<file path="config.mk">
export PLATFORM = asap7
export DESIGN_NAME = ym_zbank
export DESIGN_NICKNAME = d
export VERILOG_FILES = /design/src/rtl/ym_zbank_pkg.sv /design/src/rtl/ym_zbank_shreg.sv /design/src/rtl/ym_zbank.sv
export SDC_FILE = /design/constraint.sdc
export NUM_CORES = 1
export LEC_CHECK = 0
export ABC_AREA = 1
export ABC_CLOCK_PERIOD_IN_PS = 180
export BUFFER_PORTS_ARGS = -buffer_cell BUFx2_ASAP7_75t_R
export CAP_MARGIN = 20
export CORE_MARGIN = 1.5
export CORE_UTILIZATION = 43
export CORNER = TC
export CTS_CLUSTER_SIZE = 24
export DETAILED_ROUTE_END_ITERATION = 10
export PLACE_DENSITY_LB_ADDON = 0.1
export SKIP_CTS_REPAIR_TIMING = 1
export SLEW_MARGIN = 25
export SYNTH_ARGS = -nofsm -noshare
export SYNTH_HDL_FRONTEND = slang
export SYNTH_SLANG_ARGS = --single-unit
</file>
<file path="constraint.sdc">
# times in ps, capacitances in fF
create_clock -name MCLK -period 180 [get_ports MCLK]
set_input_delay 27 -clock MCLK [delete_from_list [all_inputs] [get_ports MCLK]]
set_output_delay 27 -clock MCLK [all_outputs]
set_load 2 [all_outputs]
</file>
<file path="src/rtl/ym_zbank_pkg.sv">
// Shared types and constants for the Z80 bank window block.
package ym_zbank_pkg;

    // Window access sequencer states.
    typedef enum logic [1:0] {
        IDLE = 2'd0,
        REQ  = 2'd1,
        HOLD = 2'd2
    } state_t;

    // Bank register width: 68k address bits A23..A15.
    localparam int BANK_W = 9;

    // ZA[15:8] page that addresses the bank register.
    localparam logic [7:0] BANK_PAGE_DEF = 8'h60;

endpackage

</file>
<file path="src/rtl/ym_zbank_shreg.sv">
// 9-bit serial bank register. Each Z80 write to the bank page shifts ZD0
// in at the top; a one-shot flag limits this to one shift per write cycle.
module ym_zbank_shreg
    import ym_zbank_pkg::*;
(
    input  logic              MCLK,
    input  logic              SRES,
    input  logic              zedge,
    input  logic              mreq,
    input  logic              zwr,
    input  logic              page_hit,
    input  logic              zd0,
    output logic [BANK_W-1:0] bank
);

    // Set once a shift has happened in the current write cycle; cleared when
    // the cycle ends (MREQ or ZWR seen high on a Z80 clock edge).
    logic shift_done;

    // Shift register and its one-shot qualifier, updated only on Z80 clock edges.
    always_ff @(posedge MCLK or negedge SRES) begin
        if (!SRES) begin
            bank       <= '0;
            shift_done <= 1'b0;
        end else if (zedge) begin
            if (mreq || zwr) begin
                shift_done <= 1'b0;
            end else if (page_hit && !shift_done) begin
                bank       <= {zd0, bank[BANK_W-1:1]};
                shift_done <= 1'b1;
            end
        end
    end

endmodule

</file>
<file path="src/rtl/ym_zbank.sv">
// Z80 bank window: a serial bank register supplies 68k A23..A15 and a small
// sequencer raises one arbiter request per Z80 access to the upper 32 KB.
//
// Handshake: WREQ is held high from the first Z80 clock edge that qualifies
// an access until the arbiter returns a one-cycle WDONE pulse; WRNW is valid
// and stable for the whole time WREQ is high. A new request can only start
// after MREQ has been seen high, so each Z80 cycle yields one request.
module ym_zbank
    import ym_zbank_pkg::*;
#(
    parameter logic [7:0] BANK_PAGE = BANK_PAGE_DEF
) (
    input  logic              MCLK,
    input  logic              SRES,
    input  logic              ZCLK,
    input  logic [15:0]       ZA_i,
    input  logic              ZD0_i,
    input  logic              MREQ,
    input  logic              ZRD,
    input  logic              ZWR,
    input  logic              WDONE,
    output logic [15:0]       VA_o,
    output logic              VA23_o,
    output logic              WREQ,
    output logic              WRNW,
    output logic [BANK_W-1:0] BANK
);

    logic   zclk_q;
    logic   zedge;
    state_t state;
    state_t state_nxt;
    logic   wrnw_nxt;
    logic   win_hit;
    logic   unused_za;

    // Low address bits never reach the 68k side of the window.
    assign unused_za = ^ZA_i[6:0];

    // ZCLK history resets high so a ZCLK already high at release is not an edge.
    always_ff @(posedge MCLK or negedge SRES) begin
        if (!SRES) zclk_q <= 1'b1;
        else       zclk_q <= ZCLK;
    end

    assign zedge   = ZCLK && !zclk_q;
    assign win_hit = !MREQ && ZA_i[15] && (!ZRD || !ZWR);

    ym_zbank_shreg u_shreg (
        .MCLK     (MCLK),
        .SRES     (SRES),
        .zedge    (zedge),
        .mreq     (MREQ),
        .zwr      (ZWR),
        .page_hit (ZA_i[15:8] == BANK_PAGE),
        .zd0      (ZD0_i),
        .bank     (BANK)
    );

    assign VA_o   = {BANK[7:0], ZA_i[14:7]};
    assign VA23_o = BANK[8];

    // Sequencer next state; direction is captured only when a request starts,
    // with a simultaneous read and write strobe counted as a read.
    always_comb begin
        state_nxt = state;
        wrnw_nxt  = WRNW;
        case (state)
            IDLE: begin
                if (zedge && win_hit) begin
                    state_nxt = REQ;
                    wrnw_nxt  = ~ZRD;
                end
            end
            REQ: begin
                if (WDONE) state_nxt = HOLD;
            end
            HOLD: begin
                if (zedge && MREQ) state_nxt = IDLE;
            end
            default: state_nxt = IDLE;
        endcase
    end

    // Sequencer state plus registered request and direction outputs.
    always_ff @(posedge MCLK or negedge SRES) begin
        if (!SRES) begin
            state <= IDLE;
            WREQ  <= 1'b0;
            WRNW  <= 1'b1;
        end else begin
            state <= state_nxt;
            WREQ  <= (state_nxt == REQ);
            WRNW  <= wrnw_nxt;
        end
    end

endmodule

</file>
Word-level counts from Yosys, hierarchy flattened
Index checks and enable logic that the tools add are counted.

word-level totals
  bits of input ports = 24
  output and inout port bits = 28
  word-level logic and storage cells = 36
  register bits after elaboration = 15

operators by class
  reduce and logical (&&, ||, !) cells = 18
  bitwise operators = 2
  equal/unequal tests = 4
  mux-type cells = 6

operators by type and width
  operator                                        number
  == test 8 x 7 -> 1 bit (second input constant)  1
  logical AND 1 bit                               6
  two-way mux 2 bit                               3
  case mux 2 bit (3 select lines)                 1
  zero test 1 bit                                 5
  == test 2 x 1 -> 1 bit (second input constant)  2
  AND reduction 2 bit                             2
  AND reduction 3 bit                             1
  == test 2 bit (second input constant)           1
  zero test 2 bit                                 1
  logical OR 1 bit                                2
  two-way mux 1 bit                               2
  NOT 1 bit                                       2
  nonzero test 2 bit                              1

Logic depth before layout (Yosys ltp)
Gate-level depths: netlist of run 1.

  word-level depth = 7
  mapped depth = 7
  mapped depth without buffers = 6

By module
A second synthesis of run 1 with hierarchy kept.

unflattened totals
  cells, all modules = 111
  area total of the unflattened synthesis = 14.420 um^2

modules (own cells, without submodules)
  module          cells each  instances  area an instance (um^2)  seq. area each (um^2)
  ym_zbank_shreg  57          1          8.719                    3.791
  ym_zbank        54          1          5.701                    1.516

Worst setup path before layout of run 1
Ideal clock, no wire load.

  path kind = register to register
  start = register zclk_q
  end = register u_shreg.bank[0]
  setup time = 21.7 ps
  buffers on the path = 1
  clock period less this slack = 200.3 ps
  cell stages (with the launch flop) = 8
  path slack = -20.3 ps
  data required time = 158.3 ps
  arrival = 178.6 ps
  cells stage by stage = DFFASRHQNx1 -> NAND2x2 -> INVx4 -> AND3x4 -> BUFx12f -> INVx11 -> OAI21x1 -> NAND2x2

on the way
  longest elaborated chain between the ends = 3

RTL lines
  what                                  line                  text
  from (decl)                           ym_zbank.sv:29        logic zclk_q;
  from (signal assigned)                ym_zbank.sv:42        if (!SRES) zclk_q <= 1'b1;
  from (signal assigned)                ym_zbank.sv:43        else zclk_q <= ZCLK;
  zero test 1 bit                       ym_zbank.sv:46        assign zedge = ZCLK && !zclk_q;
  logical AND 1 bit                     ym_zbank.sv:46
  AND reduction 3 bit (no source line)  n/a
  to (signal assigned)                  ym_zbank_shreg.sv:29  bank <= {zd0, bank[BANK_W-1:1]};
  to (decl)                             ym_zbank_shreg.sv:13  output logic [BANK_W-1:0] bank

No other way between the ends.
A chain may end at the register's enable or synchronous reset.

Final worst setup path of run 1
  start = register zclk_q
  end = register u_shreg.bank[7]

Same word-level chain as after synthesis.

==> metrics, run 1 <==
GRT Residual Overflow=0; global-route wire length before repair=about 470 um; most frequent cells in the layout=BUFx2, BUFx3, DFFASRHQNx1, TIEHIx1, NAND2x2; Yosys reg bits=14; WL per Instance=1.46 um; maxcap violations=0; DRC errors left=0; CTS Sinks=14; worst-margin pin slew=67.0 ps; critical path type=reg -> reg; CTS tree=done; die height=8.88 um; Max VDD drop=about 4.7 mV; slew margin rel.=0.791; Crit path arrival time=221 ps; period utilisation layout=1.08; TritonCTS Buffers=3; max-slew violation count=0; async set-reset flop share out of synthesis=1.00; core area=33.1 um^2; Fmax=a little over 5 GHz; synthesized area=14.9 um^2; RSZ-0062 raised after global routing=yes; failing checks=negative hold slack, negative setup slack; CP cell instances=NAND2x2 > INVx4 > AND3x4 > BUFx6f > NAND3x1 > NAND2x2; Worst-path clk slew=26 ps; Rows=21; distinct cell type count after synthesis=25; Routed WL=310 um; status=complete, but fails checks; via count=1082; Lkg Pwr=19.0 nW; crit path launch type=flip-flop; Ports=52; vias in the first global route=around 1100; Mean Syn Cell Area=0.143 um^2; yosys warns=1; clock buffer depth=2; post-layout util=0.643; Critical Path RT=slightly above 200 ps; final cell count without fillers=approximately 210; largest net degree at the start of global routing=15; Slowest cell on crit path=DFFASRHQNx1; Post-DRT Antenna Nets=0; cell with the most instances on the worst path=NAND2x2; Initial Utilization=0.449; clock tree root driver cell=BUFx2; post-synthesis sequential area ratio=0.357; commonest non-fill, non-tap cell in the layout=BUFx2; # diodes=0; layout cell share with drive strength beyond 1=0.606; worst hold path class=in -> async; Mapped Cells=around 100; Area Growth Syn to Fin=43.2%; Hold Vio Cnt, Final=1; PD cells=8460 mW/mm^2; final setup fails=10; fin nets=approximately 200; placed insts=192; Die Area=78.8 um^2; Tot Pwr=around 180 uW; Buffers on Ports=42; placer congestion estimate=0.497; Max stage delay on crit path=66 ps; worst-skew pair later-pin latency=43 ps; hpwl dp=242 um; drt pass-1 iters=2; minimum clock period=~190 ps; crit path capture type=flip-flop; Vias/cell=5.10; CP max FO=4; Clock Skews=3.77 ps; top_reg_cell synth=DFFASRHQNx1; final worst slack=-14.5 ps; violation count after the first detailed-route iteration=11; Min Hold Slack=-0.0315 ps; GRT Total Usage=0.0475; number of H-tree levels=1; setup total negative slack=-121 ps; die width=8.88 um
==> stage by stage <==
| stage | setup WS (ps) | instance area [um^2] |
|---|---|---|
| global route | -19.9 | 21.3 |
| finish | -14.5 | 21.3 |
| floorplan | -20.3 | 15.4 |
| CTS | -23.9 | 19.6 |
| detailed placement | -19.1 | 19.2 |
| global placement | -17.8 | 19.2 |
==> flip-flops by register name (all words and copies together), names as in the netlist <==
signal	cells
u_shreg.bank	9
u_shreg.shift_done	1
state	1
WRNW	1
WREQ	1
zclk_q	1
==> metal layers <==
layer | vias up | global-route usage | routed length (um)
M6 | 0 | 0 | 0
M7 | - | 0 | 0
M2 | 563 | 0.0956 | 111
M5 | 0 | 0.0318 | 27
M3 | 66 | 0.0844 | 140
M4 | 26 | 0.0241 | 30
M1 | 427 | - | -
==> final cells by class <==
type,count,area [um^2]
fill,186,11.8
multi-input combinational,54,7.23
clock buffer,4,0.394
sequential,14,5.31
timing repair buffer,65,5.28
tie,14,0.612
inverter,19,1.22
tap,42,1.22
==> worst max-delay path: cells and delay by family (launching register included) <==
| family | cells | cell delay, ps |
|---|---|---|
| buffers and inverters | 2 | 32 |
| and+or+nand+nor | 4 | 79 |
| DFF | 1 | 66 |
==> logic make-up (layout without fill, tap and decap cells) <==
kind of cell / count (synthesis) / count (layout) / synth area share
and+or+nand+nor: 35 / 37 / 0.329
buffers and inverters: 37 / 88 / 0.183
AOI/OAI and AO/OA: 17 / 17 / 0.129
DFF: 14 / 14 / 0.357
other: 1 / 14 / 0.00294
==> synth_stat cells, types with 2 or more instances <==
cell type,count,share of area
OAI21x1,11,0.086
INVx1,7,0.021
INVx2,9,0.035
BUFx2,17,0.083
NAND3x1,10,0.11
NAND2x2,12,0.12
OA211x2,2,0.016
NAND2x1,3,0.018
AO21x1,2,0.012
DFFASRHQNx1,14,0.36
NOR2x1,3,0.018
==> path summary, 6_finish.rpt <==
check | startpoint | end | slack, ps | cells after the start
setup / recovery | zclk_q | u_shreg.bank[7] | -14 | 6
hold / removal | SRES | WREQ | -0.03 | 2
setup reg to reg | zclk_q | u_shreg.bank[7] | -14 | 6
hold reg to reg | WRNW | WRNW | 67 | 3
max in group asynchronous | SRES | WRNW | 138 | 2
min in group MCLK | ZCLK | zclk_q | 3 | 2
==> report_power, final <==
group / leakage, nW / internal, mW / switching (mW)
registers: 2.04 / 0.0601 / 0.00207
logic: 16.5 / 0.0225 / 0.0289
clock network: 0.443 / 0.0356 / 0.0306
Power figures use the tool's default switching activity.
==> run 2: changes to the inputs <==
--- a/config.mk
+++ b/config.mk
@@ -6,11 +6,11 @@
 export NUM_CORES = 1
 export LEC_CHECK = 0
 export ABC_AREA = 1
-export ABC_CLOCK_PERIOD_IN_PS = 180
+export ABC_CLOCK_PERIOD_IN_PS = 230
 export BUFFER_PORTS_ARGS = -buffer_cell BUFx2_ASAP7_75t_R
-export CAP_MARGIN = 20
+export CAP_MARGIN = 25
 export CORE_MARGIN = 1.5
-export CORE_UTILIZATION = 43
+export CORE_UTILIZATION = 30
 export CORNER = TC
 export CTS_CLUSTER_SIZE = 24
 export DETAILED_ROUTE_END_ITERATION = 10
==> constraint.sdc (replaced) <==
# times in ps, capacitances in fF
create_clock -name MCLK -period 230 [get_ports MCLK]
set_input_delay 34.5 -clock MCLK [delete_from_list [all_inputs] [get_ports MCLK]]
set_output_delay 34.5 -clock MCLK [all_outputs]
set_load 2 [all_outputs]
==> metrics, run 2 (same netlist as run 1, synthesis figures left out) <==
maxcap violations=0 (unchanged); worst hold path class=in -> async; Post-Place Worst Slack=17.3 ps (+36.4 ps); Routed WL=292 um (-5.8%); die height=10.0 um (+13%); placer congestion estimate=0.512 (+3.0%); Post-DRT Antenna Nets=0 (unchanged); PD cells=7100 mW/mm^2 (-16%); share of power burned in registers=0.360 (+0.014); core area=47.4 um^2 (+43%); RSZ-0062 raised after global routing=no; final cell count without fillers=198 (-6.6%); R2R Setup Slk=18 ps (+33 ps); worst-margin pin slew=76.3 ps (+9.32 ps); GR Util M4=0.0166 (-0.00748); drt pass-1 iters=2 (unchanged); minimum clock period=212 ps (+17.3 ps); clock share of power=0.382 (+0.014); Final Cell Area=19.1 um^2 (-10%); final setup fails=0 (-10); post-layout util=0.402 (-0.241); Vias/cell=5.11 (about the same); clock tree root driver cell=BUFx2; TritonCTS Buffers=3 (unchanged); layout cell share with drive strength beyond 1=0.541 (-0.0653); GRT Total Usage=0.0378 (-0.00963); clock buffer depth=2 (unchanged); worst-skew pair later-pin latency=42 ps (about the same); CP max FO=9 (+5); switching share of power=0.340 (-0.00184); Hold Vio Cnt, Final=0 (-1); violation count after the first detailed-route iteration=20 (+9); Die Area=101 um^2 (+28%); Top reg by flops=u_shreg.bank; hpwl dp=237 um (-2.1%); Int Pwr=89.2 uW (-25%); # diodes=0 (unchanged); grt peak-use layer=M2; crit path capture type=flip-flop; via count=1011 (-6.6%); M3 Use GR=0.0678 (-0.0166); DRC errors left=0 (unchanged); Initial Utilization=0.314 (-0.136); global-route wire length before repair=472 um (unchanged); Buffers on Ports=42 (unchanged); critical path type=reg -> reg; status=completed; vias in the first global route=992 (-6.1%); combinational power share=0.258 (-0.028); Ports=52 (unchanged); placed cell areas=18.4 um^2 (-4.1%); slew margin rel.=0.762 (-0.0291); placed insts=191 (-0.52%); max reg flops=9 (unchanged); final worst slack=18.2 ps (+32.7 ps); largest net degree at the start of global routing=15 (unchanged); CTS Sinks=14 (unchanged); Crit path arrival time=239 ps (+18 ps); Area Growth Syn to Fin=28.3%; die width=10.0 um (+13%); period utilisation layout=0.921 (-0.160); Max VDD drop=1.55 mV (-67%); WL per Instance=1.47 um (+0.85%); fin nets=173 (-11%); Worst-path clk slew=28 ps (+2 ps); switching power=46.1 uW (-25%); Clock Skews=1.28 ps (-2.48 ps); commonest non-fill, non-tap cell in the layout=BUFx2; Fmax=4.72 GHz (-8.2%); Lkg Pwr=14.5 nW (-24%); setup total negative slack=0 ps (+121 ps); Critical Path RT=257 ps (+51 ps); Rows=25 (+19%); number of H-tree levels=1 (unchanged); grt M2 use=0.0777 (-0.0179); crit path launch type=flip-flop; most frequent cells in the layout=BUFx2, DFFASRHQNx1, TIEHIx1; max-slew violation count=0 (unchanged); GRT Residual Overflow=0 (unchanged); CTS tree=done
## run 2: cell types whose count changed in the layout (fill, tap and decap cells not counted)
cell and change:
BUFx2 +1, BUFx3 -17, BUFx6f -4, INVx1 +1
INVx2 -1, NAND2x2 -1, NOR3x2 -1
## run 2: final cells by class
class	instances	area, um^2
Sequential cell	14	5.31
Inverter	19	1.21
Clock buffer	4	0.394
Tie cell	14	0.612
Fill cell	274	28.3
Timing Repair Buffer	45	3.28
Tap cell	50	1.46
Multi-Input combinational cell	52	6.79
## run 2: power groups by stage
stage          registers (mW)  logic [mW]  clock network (mW)
2_1_floorplan          0.0500      0.0237                   0
3_3_place_gp           0.0502      0.0341                   0
3_5_place_dp           0.0501      0.0344                   0
4_1_cts                0.0487      0.0344              0.0535
5_1_grt                0.0490      0.0370              0.0556
6_report               0.0487      0.0349              0.0516
## run 2: worst max-delay path, stage by stage (launching register included)
cell         delay, ps
DFFASRHQNx1         73
NAND3x1             32
INVx1               20
NAND2x2             34
OAI21x1             21
NAND2x2             15
## run 2: per-stage QoR
step	power, mW	hold slack, ps
6_report	0.135	7.55
5_1_grt	0.142	7.31
4_1_cts	0.137	-7.84
3_5_place_dp	0.0845	43.9
3_3_place_gp	0.0843	43.8
2_1_floorplan	0.0737	7.83
## run 2: worst paths after layout
path | from | endpoint | depth (start not counted)
max in group asynchronous | SRES | WRNW | 2
max reg2reg | u_shreg.shift_done | u_shreg.bank[6] | 5
min | SRES | u_shreg.bank[1] | 2
min in group MCLK | ZCLK | zclk_q | 2
max | u_shreg.shift_done | u_shreg.bank[6] | 5
min reg2reg | u_shreg.shift_done | u_shreg.shift_done | 1
## run 2: layer usage
metal	part of all wire	wire, um
M2	0.38	111
M4	0.072	21
M7	0	0
M5	0.12	34
M6	0	0
M3	0.43	125
==> run 3: changes to the inputs <==
--- a/config.mk
+++ b/config.mk
@@ -5,7 +5,6 @@
 export SDC_FILE = /design/constraint.sdc
 export NUM_CORES = 1
 export LEC_CHECK = 0
-export ABC_AREA = 1
 export ABC_CLOCK_PERIOD_IN_PS = 230
 export BUFFER_PORTS_ARGS = -buffer_cell BUFx2_ASAP7_75t_R
 export CAP_MARGIN = 25
==> metrics, run 3 <==
Routed WL=246 um (-16%); largest net degree at the start of global routing=15 (unchanged); Rows=22 (-12%); Die Area=82.1 um^2 (-19%); async set-reset flop share out of synthesis=1.00 (unchanged); Lkg Pwr=11.7 nW (-19%); violation count after the first detailed-route iteration=17 (-15%); core area=35.9 um^2 (-24%); status=completed; Slowest cell on crit path=DFFASRHQNx1; slew margin rel.=0.794 (+0.0328); Critical Path RT=256 ps (-2 ps); drt pass-1 iters=2 (unchanged); minimum clock period=216 ps (+4.35 ps); Worst-path clk slew=25 ps (-3 ps); worst-skew pair later-pin latency=41 ps (about the same); Fmax=4.63 GHz (-2.0%); period utilisation layout=0.940 (+0.0189); Hold Vio Cnt, Final=0 (unchanged); crit path capture type=flip-flop; clock buffer depth=2 (unchanged); CP max FO=9 (unchanged); maxcap violations=0 (unchanged); Max VDD drop=1.73 mV (+12%); yosys warns=1 (unchanged); CTS Sinks=14 (unchanged); Compound-Gate Fraction of Synth Area=0.143 (+0.0143); Adder-Cell Fraction of Synth Area=0 (unchanged); synthesized area=11.0 um^2 (-26%); CTS tree=done; most frequent cells in the layout=BUFx2, INVx1, DFFASRHQNx1, TIEHIx1, OA21x2; RSZ-0062 raised after global routing=no; # diodes=0 (unchanged); Synth area leader=DFFASRHQNx1; max-slew violation count=0 (unchanged); cell family with most CP delay=simple AND/OR/NAND/NOR gates; TritonCTS Buffers=3 (unchanged); Tot Pwr=117 uW (-13%); Area Growth Syn to Fin=36.8%; Synth area leaders=DFFASRHQNx1, BUFx2, OA21x2; Initial Utilization=0.307 (-0.00673); commonest non-fill, non-tap cell in the layout=BUFx2; layout cell share with drive strength beyond 1=0.477 (-0.0636); hpwl dp=200 um (-16%); final cell count without fillers=174 (-12%); die height=9.06 um (-9.7%); CP cell instances=NAND2x1 > OR4x1 > NOR2x1 > OA21x2; Crit path arrival time=242 ps (+3 ps); top_reg_cell synth=DFFASRHQNx1; distinct cell type count after synthesis=17 (-32%); Ports=52 (unchanged); most common cell in the netlist=BUFx2; largest family of logic cells by synthesized area=buffers and inverters; via count=868 (-14%); PD cells=7790 mW/mm^2 (+9.8%); worst hold path class=in -> async; placer congestion estimate=0.507 (-0.88%); worst-margin pin slew=65.8 ps (-10.5 ps); die width=9.06 um (-9.7%); Mean Syn Cell Area=0.127 um^2 (-11%); crit path launch type=flip-flop; post-synthesis simple-gate area fraction=0.172 (-0.157); GRT Total Usage=0.0383 (+0.000471); Vias/cell=4.99 (-2.3%); max reg flops=9 (unchanged); Post-DRT Antenna Nets=0 (unchanged); Critical path buffers and inverters=0 (-1); post-synthesis sequential area ratio=0.481 (+0.124); top-area cell type share of the netlist area=0.481 (+0.124); global-route wire length before repair=384 um (-19%); fin nets=156 (-9.8%); Clock Skews=2.30 ps (+1.02 ps); placed insts=169 (-12%); Buffers on Ports=42 (unchanged); Mapped Cells=87 (-16%); Synth top cells by count=BUFx2, INVx1, DFFASRHQNx1; Yosys reg bits=14 (unchanged); clock tree root driver cell=BUFx2; Max stage delay on crit path=67 ps (-6 ps); critical path type=reg -> reg; vias in the first global route=850 (-14%); GRT Residual Overflow=0 (unchanged); number of H-tree levels=1 (unchanged); Top reg by flops=u_shreg.bank; DRC errors left=0 (unchanged); post-synthesis xor/xnor area fraction=0 (unchanged); WL per Instance=1.41 um (-4.1%); final setup fails=0 (unchanged)
-- run 3: cell types whose count changed after synthesis, sizes merged, moves of 8 or more --
cell	previous run	this run
NAND2	15	3
OR3	1	9
OA21	1	10
NAND3	10	0
OAI21	11	0
-- run 3: final timing paths --
path                         from               to  slack, ps  depth (start not counted)
min reg2reg                  WRNW             WRNW         73                          2
max in group asynchronous    SRES           zclk_q        179                          2
min in group MCLK            ZCLK           zclk_q         13                          2
min                          SRES  u_shreg.bank[4]          7                          2
max                        zclk_q  u_shreg.bank[4]         14                          4
max reg2reg                zclk_q  u_shreg.bank[4]         14                          4
-- run 3: cells by family (layout without fill, tap and decap cells) --
family          after synthesis  after routing
compound gates               15             15
buf+inv                      36             66
flops                        14             14
other cells                   1             14
simple gates                 21             21
-- run 3: final cells by class --
type	instances	area [um^2]
fillers	192	20.8
flip-flops and latches	14	5.31
multi-input cells	36	3.47
repair buffers	46	3.44
well taps	44	1.28
inverters	17	0.744
tie cells	14	0.612
clock buffers	3	0.219
-- run 3: per-stage QoR --
stage               setup WS [ps]  instance area (um^2)  TNS [ps]  utilization  hold slack (ps)
global route                 3.10                  15.1         0        0.420             7.93
finish                       13.9                  15.1         0        0.420             7.37
CTS                          12.5                  14.9         0        0.416            -6.39
detailed placement          -2.92                  14.7     -19.8        0.409             44.2
global placement            -2.98                  14.7     -21.9        0.409             44.1
floorplan                    7.00                  11.6         0            -             7.83
-- run 3: layer usage --
| layer | routed length (um) | part of all wire | global-route usage | vias to the layer above |
|---|---|---|---|---|
| M6 | 0 | 0 | 0 | 0 |
| M1 | - | - | - | 334 |
| M4 | 45 | 0.18 | 0.0349 | 23 |
| M3 | 103 | 0.42 | 0.0660 | 63 |
| M2 | 84 | 0.34 | 0.0709 | 448 |
| M5 | 14 | 0.057 | 0.0192 | 0 |
| M7 | 0 | 0 | 0 | - |
-- run 3: power breakdown --
group	switching (mW)	internal (mW)	leakage (nW)
Sequential	0.00327	0.0493	2.07
Clock	0.0218	0.0135	0.205
Combinational	0.0149	0.0147	9.45
Total	0.0399	0.0775	11.7
